### src/rtl/bintobcd_pkg.sv
// Shared definitions for the sequential binary-to-BCD converter:
// FSM state encoding, BCD digit width and bit-counter sizing.
package bintobcd_pkg;

    typedef enum logic [1:0] {
        IDLE  = 2'd0,
        SHIFT = 2'd1,
        DONE  = 2'd2
    } bcd_state_t;

    localparam int BCD_DIGIT_W = 4;

    // Counter must hold WIDTH_IN itself, hence the +1.
    function automatic int cnt_width(input int width_in);
        return $clog2(width_in + 1);
    endfunction

endpackage

### src/rtl/module_bcd_add3.sv
// Double-dabble digit corrector: a digit of 5 or more gets 3 added so the
// following left shift carries correctly into the next decimal digit.
module module_bcd_add3
    import bintobcd_pkg::*;
(
    input  logic [BCD_DIGIT_W-1:0] digit,
    output logic [BCD_DIGIT_W-1:0] corrected
);

    // Add-3 correction for digits 5..15
    always_comb begin
        corrected = digit;
        if (digit >= BCD_DIGIT_W'(5))
            corrected = digit + BCD_DIGIT_W'(3);
    end

endmodule

### src/rtl/module_bintobcd_seq.sv
// Sequential binary-to-BCD converter (shift-and-add-3, one bit per clock)
// with valid/ready handshakes on both sides and sticky overflow detection.
// Optional macro BINTOBCD_BLANK_EN adds the registered leading-zero mask blank_o.
module module_bintobcd_seq
    import bintobcd_pkg::*;
#(
    parameter int WIDTH_IN = 14,
    parameter int DIGITS   = 4
) (
    input  logic                          clk,
    input  logic                          rst_n,
    input  logic                          valid_i,
    output logic                          ready_o,
    input  logic [WIDTH_IN-1:0]           bin_i,
    output logic                          valid_o,
    input  logic                          ready_i,
    output logic [BCD_DIGIT_W*DIGITS-1:0] bcd_o,
    output logic                          overflow_o
`ifdef BINTOBCD_BLANK_EN
    ,
    output logic [DIGITS-1:0]             blank_o
`endif
);

    localparam int BCD_W = BCD_DIGIT_W * DIGITS;
    localparam int CNT_W = cnt_width(WIDTH_IN);

    bcd_state_t          state;
    bcd_state_t          next_state;
    logic [WIDTH_IN-1:0] bin_reg;
    logic [BCD_W-1:0]    bcd_reg;
    logic [BCD_W-1:0]    corr;
    logic [BCD_W-1:0]    shifted_bcd;
    logic                ovf;
    logic [CNT_W-1:0]    cnt;
    logic                last_shift;

    // Per-digit add-3 correction applied before every shift
    for (genvar g = 0; g < DIGITS; g++) begin : g_add3
        module_bcd_add3 u_add3 (
            .digit     (bcd_reg[g*BCD_DIGIT_W +: BCD_DIGIT_W]),
            .corrected (corr[g*BCD_DIGIT_W +: BCD_DIGIT_W])
        );
    end

    // Corrected BCD shifted left with the binary MSB entering digit 0;
    // the bit leaving the top digit goes to the overflow flag instead.
    assign shifted_bcd = {corr[BCD_W-2:0], bin_reg[WIDTH_IN-1]};
    assign last_shift  = (state == SHIFT) && (cnt == CNT_W'(1));

    // State register
    always_ff @(posedge clk) begin
        if (!rst_n)
            state <= IDLE;
        else
            state <= next_state;
    end

    // Next-state logic: accept in IDLE, count bits in SHIFT, release in DONE
    always_comb begin
        next_state = state;
        case (state)
            IDLE:    if (valid_i)    next_state = SHIFT;
            SHIFT:   if (last_shift) next_state = DONE;
            DONE:    if (ready_i)    next_state = IDLE;
            default: next_state = IDLE;
        endcase
    end

    // Control and result registers: clear on accept, shift-and-add during SHIFT
    always_ff @(posedge clk) begin
        if (!rst_n) begin
            bcd_reg <= '0;
            ovf     <= 1'b0;
            cnt     <= '0;
        end else begin
            case (state)
                IDLE: begin
                    if (valid_i) begin
                        bcd_reg <= '0;
                        ovf     <= 1'b0;
                        cnt     <= CNT_W'(WIDTH_IN);
                    end
                end
                SHIFT: begin
                    bcd_reg <= shifted_bcd;
                    ovf     <= ovf | corr[BCD_W-1];
                    cnt     <= cnt - CNT_W'(1);
                end
                default: ;
            endcase
        end
    end

    // Binary shift register: pure data, loaded only on the input handshake
    always_ff @(posedge clk) begin
        if (state == IDLE && valid_i)
            bin_reg <= bin_i;
        else if (state == SHIFT)
            bin_reg <= bin_reg << 1;
    end

    assign ready_o    = (state == IDLE);
    assign valid_o    = (state == DONE);
    assign bcd_o      = bcd_reg;
    assign overflow_o = ovf;

`ifdef BINTOBCD_BLANK_EN
    // Bit 0 never blanks so that a zero result still shows one "0".
    localparam logic [DIGITS-1:0] BLANK_RST = ~DIGITS'(1);

    logic [DIGITS-1:0] blank_next;
    logic              zero_run;
    logic [DIGITS-1:0] blank_reg;

    // Leading-zero mask of the final BCD value, scanned from the top digit down
    always_comb begin
        blank_next = '0;
        zero_run   = 1'b1;
        for (int i = DIGITS - 1; i >= 1; i--) begin
            zero_run      = zero_run & (shifted_bcd[i*BCD_DIGIT_W +: BCD_DIGIT_W] == '0);
            blank_next[i] = zero_run;
        end
    end

    // Mask captured on the SHIFT->DONE edge and held until the next result
    always_ff @(posedge clk) begin
        if (!rst_n)
            blank_reg <= BLANK_RST;
        else if (last_shift)
            blank_reg <= blank_next;
    end

    assign blank_o = blank_reg;
`endif

endmodule

### config.mk
export PLATFORM = ihp-sg13g2
export DESIGN_NAME = module_bintobcd_seq
export DESIGN_NICKNAME = d
export VERILOG_FILES = /design/src/rtl/bintobcd_pkg.sv /design/src/rtl/module_bcd_add3.sv /design/src/rtl/module_bintobcd_seq.sv
export SDC_FILE = /design/constraint.sdc
export NUM_CORES = 1
export LEC_CHECK = 0
export BUFFER_PORTS_ARGS = -buffer_cell sg13g2_buf_4
export CAP_MARGIN = 20
export CORE_UTILIZATION = 50
export CTS_CLUSTER_SIZE = 4
export DETAILED_ROUTE_END_ITERATION = 6
export PLACE_DENSITY = 0.82
export SYNTH_ARGS = -nofsm -noshare
export SYNTH_HDL_FRONTEND = slang
export SYNTH_SLANG_ARGS = --single-unit
### constraint.sdc
create_clock -name clk -period 0.9 [get_ports clk]
set_input_delay 0.27 -clock clk [delete_from_list [all_inputs] [get_ports clk]]
set_output_delay 0.27 -clock clk [all_outputs]
set_load 0.01 [all_outputs]
* Yosys cells after proc, flatten, opt, wreduce, memory -nomap -nowiden
Cells that the tools add are included.
W data, S select, Z words.
** Word-level totals
- Logic and storage cells :: 44
- Flip-flop bits (word level) :: 37
** Cells by class
- Reductions and logical operators :: 7
- Order comparisons :: 4
- Multiplexer cells :: 16
- $add $sub $neg :: 5
- Equal/unequal tests :: 6
- Bitwise logic cells :: 1
** Operators by type and width (number)
- $pmux W16 S2 :: 1
- $mux W14 :: 2
- $mux W4 :: 5
- $add A4 B2 Y4 const B :: 4
- $ge A4 B3 Y1 const B :: 4
- $mux W16 :: 1
- $pmux W4 S2 :: 1
- $mux W2 :: 3
- $pmux W2 S3 :: 1
- $eq A4 B1 Y1 const B :: 1
- $ne A2 B2 Y1 const B :: 2
- $reduce_bool A2 Y1 :: 2
- $sub A4 B1 Y4 const B :: 1
- $reduce_and A3 Y1 :: 1
- $eq A2 B1 Y1 const B :: 1
- $eq A2 B2 Y1 const B :: 1
- $logic_and A1 B1 Y1 :: 2
- $logic_not A2 Y1 :: 1
- $ne A2 B1 Y1 const B :: 1
- $pmux W1 S2 :: 1
- $reduce_and A2 Y1 :: 1
- $mux W1 :: 1
- $or A1 B1 Y1 :: 1

* Longest topological paths before layout
Gate-level depths: netlist of the first run.
- Depth after elaboration :: 4
- Mapped depth :: 6
- Gate-level depth less buffers :: 4

* Modules after synthesis
A second synthesis of the first run with hierarchy kept.
** Unflattened totals
- Cell total of the unflattened synthesis :: 224
- Area, all modules :: 3595.5 um^2
** Modules (own cells, without submodules)
- module_bintobcd_seq :: area each 3022.3 um^2, times used 1, cells an instance 172
- module_bcd_add3 :: area each 143.3 um^2, times used 4, cells an instance 13

* Least setup slack after synthesis of the first run
No wires, ideal clock.
- Kind :: input -> register
- From :: input port valid_i
- To :: register bcd_reg[10], in the netlist bcd_o[10]
- Stages on the path :: 6
- Slack :: 0.005 ns
- Setup time :: 0.128 ns
- Buffers on the path :: 2
- Data arrival time :: 0.767 ns
- Cells stage by stage :: or2_1 -> buf_4 -> a21oi_2 -> buf_8 -> nand2_1 -> o21ai_1
** Between the ends
- Word-level cells in the longest chain between the ends :: 2
** Ends and longest elaborated chain
- from (decl) :: line module_bintobcd_seq.sv:12 : input logic valid_i,
- $ne A2 B2 Y1 (no line)
- $reduce_and A2 Y1 (no line)
- to (signal assigned) :: line module_bintobcd_seq.sv:86 : bcd_reg <= shifted_bcd;
- to (decl) :: line module_bintobcd_seq.sv:31 : logic [BCD_W-1:0] bcd_reg;
No other way between the ends.
A chain may end at the register's enable or synchronous reset.

* Worst setup path in the final report of the first run
- From :: register state[0]
- To :: register bcd_reg[12], in the netlist bcd_o[12]
** Between the ends
- Word-level cells in the longest chain between the ends :: 3
- Elaborated cells on any way between the ends :: 6
- Those cells by class :: 2 x eq/ne; 1 x mux; 3 x reduce/logical
** Ends and longest elaborated chain
- from (decl) :: line module_bintobcd_seq.sv:28 : bcd_state_t state;
- from (signal assigned) :: line module_bintobcd_seq.sv:56 : state <= next_state;
- $eq A2 B1 Y1 or $logic_not A2 Y1 (tied branches) :: line module_bintobcd_seq.sv:77 : case (state)
- $reduce_bool A2 Y1 (no line) or $ne A2 B2 Y1 (tied branches)
- $reduce_and A2 Y1 (no line)
Parallel ways exist; a longest one is shown, timed or not.

==> summary.txt, run 1 <==
Cell Pwr Density: 749.8 nW/um^2
Util after Layout: 73.63%
HP Class: input pin to flip-flop
Num rows: 21
1st-iter DRT viols: 76
Required @ worst endpoint: 0.99 ns
Die area: 13640 sq um
RSZ-0062 raised after global routing: true
Clk Latency, worst-skew pair: 0.22 ns
Clock Skews: 0.004945 ns
Ranking of synthesized cells by area: dfrbpq_1 54%, nand2_1 9.1%, o21ai_1 7.1%
Grt ovf: 0
Nets: 333
Highest Clock Rate: 1054 MHz
Final RePlAce weighted congestion: 0.4764
Top-count cell post-synth: nand2_1
CTS Sinks: 37
Avg Inst Size Synth: 16.48 sq um
Setup violators final: 31
Post-cts hold buffer count: 0
Clk buf depth: 2
Overall routed net length: 6700 um
Area of the mapped netlist: 3346 sq um
Yosys top cell area share: 54.19%
Pre-antenna DRT Iters: 4
Lkg Pwr: 140.3 nW
Worst VDD drop: 16.75 mV
Post-synth top flop: dfrbpq_1
Sequential share of the synthesized area: 54.19%
Overall power: 3.555 mW
DRC Markers: 0
CP Max Fanout: 8
Worst setup margin: -0.04896 ns
Initial antenna violation count: 0
Worst slew margin: 92.78%
Outcome: complete, but fails checks
Via count: 1699
Initial core utilization: 51.96%
CP peak stage delay: 0.21 ns
CP max-delay cell: dfrbpq_2
Placed Cells: 292
Synthesis warning total: 1
Yosys top cell by area: dfrbpq_1
Hold Path Depth: 3
Std-Cell Core Area: 6439 sq um
Die width: 116.8 um
#FFs+latches synth: 37
Max cap viols: 0
First-pass GRT wire length: 10230 um
Worst setup EP type: flip-flop
Worst-Margin Slew: 0.1810 ns
Maximum number of pins on one net before global-route repair: 9
Hold WS: 0.2438 ns
Startpoint Class: flip-flop
Violated checks: negative setup slack
Final hold violation count: 0
Post-route ant nets: 0
Port buffer count: 36
Max-fanout violation count: 0
Finished Layout Cells: 316
Tcrit/Tclk final: 105.4%
Max reg flops: 16
Clock transition at the registers of the reported paths: 0.04 ns
Top cells by count, synth: 42 x nand2_1, 37 x dfrbpq_1, 26 x o21ai_1, 20 x a22oi_1, 18 x nor2_1
Vias in the first global route: 1656
H-tree depth: 3
Area Growth Syn to Fin: 41.70%
Crit Path Class: flip-flop to flip-flop
CTS buffer count: 9
CP cell instances: buf_8 > or2_1 > a21oi_2 > buf_8 > nand2_1 > o21ai_1
Share of cells above drive strength 1: 37.34%
Diodes inserted: 0
Die height: 116.8 um
Routed length per instance: 21.20 um
Global router's overall resource usage: 6.824%
Count of unique library cells instantiated by Yosys: 25
Ports: 37
Reg2reg path depth: 6
Clock Tree Root: buf_4
Synth Instances: 203
Setup Slack @ Placement: -0.08588 ns
Most used cell, CP: buf_8
Final Slew Violations: 0
Post-DP HPWL: 4641 um
Num tapcells: 0
Worst Path Arrival: 1.04 ns
Drt via density: 5.377
Post-layout min period: 0.9490 ns
CTS tree: built
[layout by cell type (no fill, tap or decap), types with 2 or more instances in the layout]
| cell | count |
|---|---|
| buf_2 | 7 |
| nor2_2 | 3 |
| o21ai_1 | 26 |
| buf_8 | 7 |
| buf_1 | 21 |
| a221oi_1 | 2 |
| nor3_2 | 4 |
| nand2_2 | 22 |
| a21oi_1 | 10 |
| nor2_1 | 15 |
| xor2_1 | 4 |
| nand3_1 | 4 |
| nor2b_2 | 2 |
| tiehi | 37 |
| nand2_1 | 21 |
| nor2b_1 | 2 |
| a22oi_1 | 20 |
| inv_1 | 9 |
| dfrbpq_1 | 19 |
| or2_1 | 4 |
| buf_4 | 48 |
| a21oi_2 | 4 |
| dfrbpq_2 | 18 |
[repair_timing]
item / 4_1_cts / 5_1_grt
gates resized for setup: 24 / 45
setup buffers: 10 / 7
pin swaps: 7 / 15
setup endpoints to repair: 7 / 49
[cell families (layout without fill, tap and decap cells)]
kind of cell	Yosys count	after routing	share of synthesized area, %
compound gates	63	63	18.75
xor+xnor	5	5	2.170
other cells	1	37	0.2170
flops	37	37	54.19
buf+inv	16	93	5.533
simple gates	81	81	19.15
[layout make-up]
cell class	instances	area (sq um)
tie cells	37	268.5
flip-flops and latches	37	1845
clock inverters	3	16.33
clock buffers	9	130.6
fillers	298	1698
multi-input cells	149	1490
repair buffers	74	947.1
inverters	7	43.55
[final timing paths]
path	from	to	slack, ns
max	state[0]	bcd_o[12]	-0.05
min	bin_i[1]	bin_reg[1]	0.24
max reg2reg	state[0]	bcd_o[12]	-0.05
min reg2reg	bin_reg[7]	bin_reg[7]	0.30
[metrics by stage]
stage                     TNS [ns]  cell area, sq um
after global routing        -3.064              4741
after CTS                  -0.2597              4560
final                      -0.6862              4741
after global placement     -0.8629              4224
after detailed placement    -1.560              4224
after floorplan                  0              3607
[worst max-delay path, delay by kind of cell, from the launching register on]
kind	cells	cell delay (ns)
and+or+nand+nor	2	0.21
DFF	1	0.21
buffers and inverters	2	0.20
AOI/OAI and AO/OA	2	0.20
[metal layers]
metal   up-vias  routed length, um  track usage [%]
Metal1      921                  -                -
Metal5        -                  0                0
Metal2      735               3932            19.47
Metal3       43               2436            8.601
Metal4        0                331           0.8374
[power by group]
| group | switching (mW) | internal [mW] |
|---|---|---|
| Combinational | 0.181 | 0.184 |
| Sequential | 0.0627 | 2.37 |
| Clock | 0.380 | 0.376 |
Note: power is estimated with default switching activity, not from simulation.
==> run 2: changes to the inputs <==
--- a/config.mk
+++ b/config.mk
@@ -13,4 +13,5 @@
 export PLACE_DENSITY = 0.82
 export SYNTH_ARGS = -nofsm -noshare
 export SYNTH_HDL_FRONTEND = slang
+export SYNTH_HIERARCHICAL = 1
 export SYNTH_SLANG_ARGS = --single-unit
==> summary.txt, run 2 <==
Outcome: complete, but fails checks (unchanged)
Violated checks: negative setup slack (unchanged)
Num tapcells: 0 (unchanged)
Clock Skews: 0.004425 ns (was 0.004945 ns)
Initial antenna violation count: 0 (unchanged)
Setup Slack @ Placement: 0.003193 ns (was -0.08588 ns)
Hold Path Depth: 3 (unchanged)
Die area: 14350 sq um (was 13640 sq um)
Initial core utilization: 51.19% (was 51.96%)
Final hold violation count: 0 (unchanged)
Overall power: 3.700 mW (was 3.555 mW)
Maximum number of pins on one net before global-route repair: 9 (unchanged)
Sequential cell area: 1845 sq um (unchanged)
Top cells by count, synth: 37 x dfrbpq_1, 22 x inv_1, 21 x a21oi_1, 20 x nand2_1, 20 x o21ai_1 (was 42 x nand2_1, 37 x dfrbpq_1, 26 x o21ai_1, 20 x a22oi_1, 18 x nor2_1)
1st-iter DRT viols: 125 (was 76)
Routed length per instance: 21.62 um (was 21.20 um)
Tcrit/Tclk final: 107.8% (was 105.4%)
Worst VDD drop: 4.705 mV (was 16.75 mV)
Final Slew Violations: 0 (unchanged)
Sequential share of the synthesized area: 50.41% (was 54.19%)
Synth Instances: 224 (was 203)
Commonest non-fill, non-tap cells in the layout: 44 x buf_4, 37 x tiehi, 25 x inv_1, 21 x a21oi_1, 20 x o21ai_1 (was 48 x buf_4, 37 x tiehi, 26 x o21ai_1, 22 x nand2_2)
Synthesis warning total: 7 (was 1)
Die width: 119.8 um (was 116.8 um)
Placed Cells: 303 (was 292)
Global router's overall resource usage: 6.668% (was 6.824%)
Overall routed net length: 7136 um (was 6700 um)
Grt ovf: 0 (unchanged)
Nets: 347 (was 333)
Num rows: 22 (was 21)
CTS Sinks: 37 (unchanged)
Worst setup margin: -0.07011 ns (was -0.04896 ns)
Hold WS: 0.2233 ns (was 0.2438 ns)
Yosys top cell area share: 50.41% (was 54.19%)
RR Startpoint: state[0] (unchanged)
Avg Inst Size Synth: 16.05 sq um (was 16.48 sq um)
Finished Layout Cells: 330 (was 316)
Max-fanout violation count: 0 (unchanged)
Max reg flops: 16 (unchanged)
Clk buf depth: 2 (unchanged)
Worst Path Arrival: 1.05 ns (was 1.04 ns)
Worst Hold Launch: bin_i[0] (was bin_i[1])
Share of cells above drive strength 1: 31.21% (was 37.34%)
Clk Latency, worst-skew pair: 0.22 ns (about the same)
Max cap viols: 0 (unchanged)
Metal2 wire length: 4012 um (was 3932 um)
Post-DP HPWL: 4841 um (was 4641 um)
Worst slew margin: 92.20% (was 92.78%)
Cell Pwr Density: 750.9 nW/um^2 (was 749.8 nW/um^2)
Vias in the first global route: 1754 (was 1656)
Std-Cell Core Area: 7025 sq um (was 6439 sq um)
CP Max Fanout: 3 (was 8)
Yosys top cell by area: dfrbpq_1 (unchanged)
Placed Instance Area: 4431 sq um (was 4224 sq um)
Area Growth Syn to Fin: 37.03% (was 41.70%)
Required @ worst endpoint: 0.98 ns (was 0.99 ns)
H-tree depth: 3 (unchanged)
Commonest non-fill, non-tap cell in the layout: buf_4 (unchanged)
Fill cells: 323 (was 298)
Drt via density: 5.545 (was 5.377)
Count of unique library cells instantiated by Yosys: 26 (was 25)
Diodes inserted: 0 (unchanged)
Highest Clock Rate: 1031 MHz (was 1054 MHz)
Startpoint Class: flip-flop (unchanged)
Post-route ant nets: 0 (unchanged)
Ranking of synthesized cells by area: dfrbpq_1 50%, a22oi_1 5.4%, a21oi_1 5.3% (was dfrbpq_1 54%, nand2_1 9.1%, o21ai_1 7.1%)
Top-count cell post-synth: dfrbpq_1 (was nand2_1)
HP Class: input pin to flip-flop (unchanged)
Setup TNS: -0.3712 ns (was -0.6862 ns)
DRC Markers: 0 (unchanged)
CTS tree: built (unchanged)
RSZ-0062 raised after global routing: true (unchanged)
DR WL Metal3: 2802 um (was 2436 um)
First-pass GRT wire length: 10640 um (was 10230 um)
Via count: 1830 (was 1699)
Worst-Margin Slew: 0.1956 ns (was 0.1810 ns)
Post-layout min period: 0.9701 ns (was 0.9490 ns)
Worst Hold Path EP: bin_reg[0] (was bin_reg[1])
Die height: 119.8 um (was 116.8 um)
Area occupied by multi-input gates: 1531 sq um (was 1490 sq um)
Util after Layout: 70.14% (was 73.63%)
Area of the mapped netlist: 3596 sq um (was 3346 sq um)
Reg2reg path depth: 6 (unchanged)
#FFs+latches synth: 37 (unchanged)
Pre-antenna DRT Iters: 4 (unchanged)
Metal4 wire len: 321 um (was 331 um)
Clock Tree Root: buf_4 (unchanged)
Setup violators final: 19 (was 31)
Design Area, Final: 4928 sq um (was 4741 sq um)
Post-cts hold buffer count: 0 (unchanged)
Crit Path Class: flip-flop to flip-flop (unchanged)
Worst setup EP type: flip-flop (unchanged)
Ports: 37 (unchanged)
Port buffer count: 36 (unchanged)
Clock transition at the registers of the reported paths: 0.04 ns (about the same)
Post-synth top flop: dfrbpq_1 (unchanged)
Final RePlAce weighted congestion: 0.5059 (was 0.4764)
R2R Path End: cnt[1] (was bcd_o[12])
Lkg Pwr: 169.2 nW (was 140.3 nW)
CTS buffer count: 9 (unchanged)
Reg2reg setup slack: -0.07 ns (was -0.05 ns)
run 2: changes by cell type in the layout (fill, tap and decap cells not counted), sizes merged, moves of 7 or more:
cell / before / now
a21oi: 14 / 21
mux2: 0 / 8
nand2: 43 / 21
nand3: 4 / 17
inv: 10 / 25
run 2: worst max-delay path: stages, from the launching register on:
cell and delay [ns]:
dfrbpq_2 0.21, buf_8 0.08, nor2b_2 0.14, buf_8 0.10, a21o_2 0.10, a21oi_1 0.10, nor2_1 0.10
run 2: kinds of logic after synthesis:
family	after synthesis	share of synthesized area, %
xor+xnor	6	2.422
flops	37	50.41
buf+inv	34	7.570
mux	8	4.239
other cells	1	0.2019
simple gates	74	17.61
compound gates	64	17.54
run 2: final cells by class:
type | count | share of cell area, %
Timing Repair Buffer | 70 | 20.62
Multi-Input combinational cell | 152 | 31.08
Tie cell | 37 | 5.449
Sequential cell | 37 | 37.44
Inverter | 22 | 2.430
Clock inverter | 3 | 0.3314
Clock buffer | 9 | 2.651
run 2: worst max path at each step:
stage                         from          end  slack (ns)
after global placement     valid_i   bin_reg[8]        0.03
after floorplan           state[0]  bin_reg[10]        0.09
final                     state[0]       cnt[1]       -0.07
after global routing      state[0]       cnt[1]       -0.13
after CTS                 state[0]      ready_o       -0.03
after detailed placement   valid_i  bin_reg[11]       0.003
run 2: layer usage:
metal	track usage (%)	share of wire [%]
Metal2	18.60	56
Metal3	9.238	39
Metal4	0	4.5
Metal5	0	0
run 2: timing repair:
action,in CTS,in global routing
pin swaps,3,14
hold endpoints to repair,0,0
gates resized for setup,20,28
setup buffers,4,11
endpoints found under the setup margin,16,45
run 2: report_power, final:
group          switching (mW)  internal (mW)
logic                   0.221          0.247
clock network           0.377          0.376
registers              0.0665           2.41
==> run 3: changes to the inputs <==
--- a/config.mk
+++ b/config.mk
@@ -7,10 +7,11 @@
 export LEC_CHECK = 0
 export BUFFER_PORTS_ARGS = -buffer_cell sg13g2_buf_4
 export CAP_MARGIN = 20
-export CORE_UTILIZATION = 50
+export CORE_MARGIN = 24
+export CORE_UTILIZATION = 51
 export CTS_CLUSTER_SIZE = 4
 export DETAILED_ROUTE_END_ITERATION = 6
-export PLACE_DENSITY = 0.82
+export PLACE_DENSITY = 0.83
 export SYNTH_ARGS = -nofsm -noshare
 export SYNTH_HDL_FRONTEND = slang
 export SYNTH_HIERARCHICAL = 1
==> summary.txt, run 3 (synthesis results as in run 2) <==
Drt via density: 5.503 (was 5.545)
Pre-antenna DRT Iters: 4 (unchanged)
Die height: 132.0 um (was 119.8 um)
Util after Layout: 73.04% (was 70.14%)
Max reg flops: 16 (unchanged)
Commonest non-fill, non-tap cell in the layout: buf_4 (unchanged)
Routed length per instance: 21.70 um (was 21.62 um)
Setup violators final: 3 (was 19)
Vias in the first global route: 1748 (was 1754)
Worst Hold Path EP: cnt[1] (was bin_reg[0])
Area Growth Syn to Fin: 34.66% (was 37.03%)
Clk Latency, worst-skew pair: 0.22 ns (about the same)
Worst-Margin Slew: 0.1996 ns (was 0.1956 ns)
DRC Markers: 0 (unchanged)
Hold WS: 0.2173 ns (was 0.2233 ns)
Violated checks: negative setup slack (unchanged)
Placed Cells: 305 (was 303)
Die width: 132.0 um (was 119.8 um)
CP cell instances: nor2b_2 > buf_8 (was buf_8 > nor2b_2 > buf_8 > a21o_2 > a21oi_1 > nor2_1)
Worst Hold Launch: rst_n (was bin_i[0])
Hold Path Depth: 3 (unchanged)
First-pass GRT wire length: 10760 um (was 10640 um)
Buf/Inv on CP: 1 (was 2)
Port buffer count: 36 (unchanged)
Design Area, Final: 4843 sq um (was 4928 sq um)
CTS tree: built (unchanged)
Clk buf depth: 2 (unchanged)
Startpoint Class: flip-flop (unchanged)
Lkg Pwr: 144.8 nW (was 169.2 nW)
Required @ worst endpoint: 0.63 ns (was 0.98 ns)
Num rows: 21 (was 22)
CP Max Fanout: 4 (was 3)
Post-layout min period: 0.9204 ns (was 0.9701 ns)
CTS buffer count: 9 (unchanged)
Grt ovf: 0 (unchanged)
Final Slew Violations: 0 (unchanged)
Fill cells: 313 (was 323)
Max-fanout violation count: 0 (unchanged)
CP max-delay cell: dfrbpq_2 (unchanged)
Die area: 17420 sq um (was 14350 sq um)
CTS Sinks: 37 (unchanged)
Worst setup EP type: output pin (was flip-flop)
RSZ-0062 raised after global routing: true (unchanged)
Ports: 37 (unchanged)
H-tree depth: 3 (unchanged)
CP peak stage delay: 0.20 ns (was 0.21 ns)
Post-route ant nets: 0 (unchanged)
Reg2reg path depth: 6 (unchanged)
Initial core utilization: 54.24% (was 51.19%)
Worst setup margin: -0.02038 ns (was -0.07011 ns)
Initial antenna violation count: 0 (unchanged)
Finished Layout Cells: 328 (was 330)
Placed Instance Area: 4454 sq um (was 4431 sq um)
Nets: 345 (was 347)
Clock transition at the registers of the reported paths: 0.04 ns (about the same)
R2R Path End: bin_reg[12] (was cnt[1])
Max cap viols: 0 (unchanged)
1st-iter DRT viols: 174 (was 125)
Highest Clock Rate: 1087 MHz (was 1031 MHz)
Outcome: complete, but fails checks (unchanged)
Commonest non-fill, non-tap cells in the layout: 45 x buf_4, 37 x tiehi, 25 x inv_1, 20 x o21ai_1 (was 44 x buf_4, 37 x tiehi, 25 x inv_1, 21 x a21oi_1, 20 x o21ai_1)
Crit Path Class: flip-flop to output pin (was flip-flop to flip-flop)
Worst VDD drop: 11.49 mV (was 4.705 mV)
Final hold violation count: 0 (unchanged)
Post-DP HPWL: 5183 um (was 4841 um)
Clock Tree Root: buf_4 (unchanged)
Clock Skews: 0.004595 ns (was 0.004425 ns)
Cell Pwr Density: 750.2 nW/um^2 (was 750.9 nW/um^2)
Share of cells above drive strength 1: 29.57% (was 31.21%)
Delay-heaviest family, CP: flip-flops (was simple AND/OR/NAND/NOR gates)
Std-Cell Core Area: 6630 sq um (was 7025 sq um)
RR Startpoint: state[0] (unchanged)
Diodes inserted: 0 (unchanged)
Overall routed net length: 7117 um (was 7136 um)
Metal4 wire len: 420 um (was 321 um)
Tcrit/Tclk final: 102.3% (was 107.8%)
DR WL Metal3: 2760 um (was 2802 um)
Worst slew margin: 92.04% (was 92.20%)
Maximum number of pins on one net before global-route repair: 9 (unchanged)
Worst Path Arrival: 0.65 ns (was 1.05 ns)
Final RePlAce weighted congestion: 0.5064 (was 0.5059)
Num tapcells: 0 (unchanged)
Global router's overall resource usage: 5.581% (was 6.668%)
Metal2 wire length: 3936 um (was 4012 um)
HP Class: input pin to flip-flop (unchanged)
Reg2reg setup slack: -0.01 ns (was -0.07 ns)
Via count: 1805 (was 1830)
Overall power: 3.633 mW (was 3.700 mW)
run 3: power by group:
group / internal [mW] / switching [mW] / total, mW
combinational: 0.209 / 0.209 / 0.418
clock: 0.376 / 0.364 / 0.739
sequential: 2.41 / 0.0637 / 2.48
total: 3.00 / 0.636 / 3.63
run 3: what timing repair did:
item | 4_1_cts | 5_1_grt
gates cloned | 0 | 0
hold endpoints to repair | 0 | 0
setup buffers | 3 | 8
hold buffers | 0 | 0
pin swaps | 1 | 37
gates resized for setup | 20 | 22
setup endpoints to repair | 29 | 35
run 3: how the worst max path moves through the flow:
| stage | startpoint | end | slack (ns) | cells past startpoint |
|---|---|---|---|---|
| 2_1_floorplan | state[0] | bin_reg[10] | 0.09 | 6 |
| 3_3_place_gp | state[1] | bcd_o[9] | 0.03 | 5 |
| 3_5_place_dp | state[1] | bin_reg[12] | -0.002 | 5 |
| 4_1_cts | state[1] | valid_o | -0.04 | 2 |
| 5_1_grt | state[1] | valid_o | -0.08 | 2 |
| 6_report | state[1] | valid_o | -0.02 | 2 |
run 3: tightest hold or removal path, cell delays in order:
cell and delay, ns:
buf_4 0.07, o21ai_1 0.04, nor2_1 0.03
run 3: stage by stage:
step / TNS (ns) / worst slack, ns
after floorplan: 0 / 0.08997
after global placement: 0 / 0.03182
after detailed placement: -0.002295 / -0.002295
after CTS: -0.03634 / -0.03634
after global routing: -1.280 / -0.08020
final: -0.02871 / -0.02038
run 3: layer usage:
| layer | vias up | GRT usage, % |
|---|---|---|
| Metal5 | - | 0 |
| Metal4 | 2 | 0 |
| Metal3 | 73 | 7.867 |
| Metal2 | 771 | 15.33 |
| Metal1 | 959 | - |
run 3: final cells by class:
type	count	area, sq um	share of cell area [%]
tie cells	37	268.5	5.545
clock buffers	9	130.6	2.698
multi-input cells	152	1533	31.66
flip-flops and latches	37	1845	38.10
clock inverters	3	16.33	0.3372
inverters	22	119.8	2.473
repair buffers	68	929.0	19.18
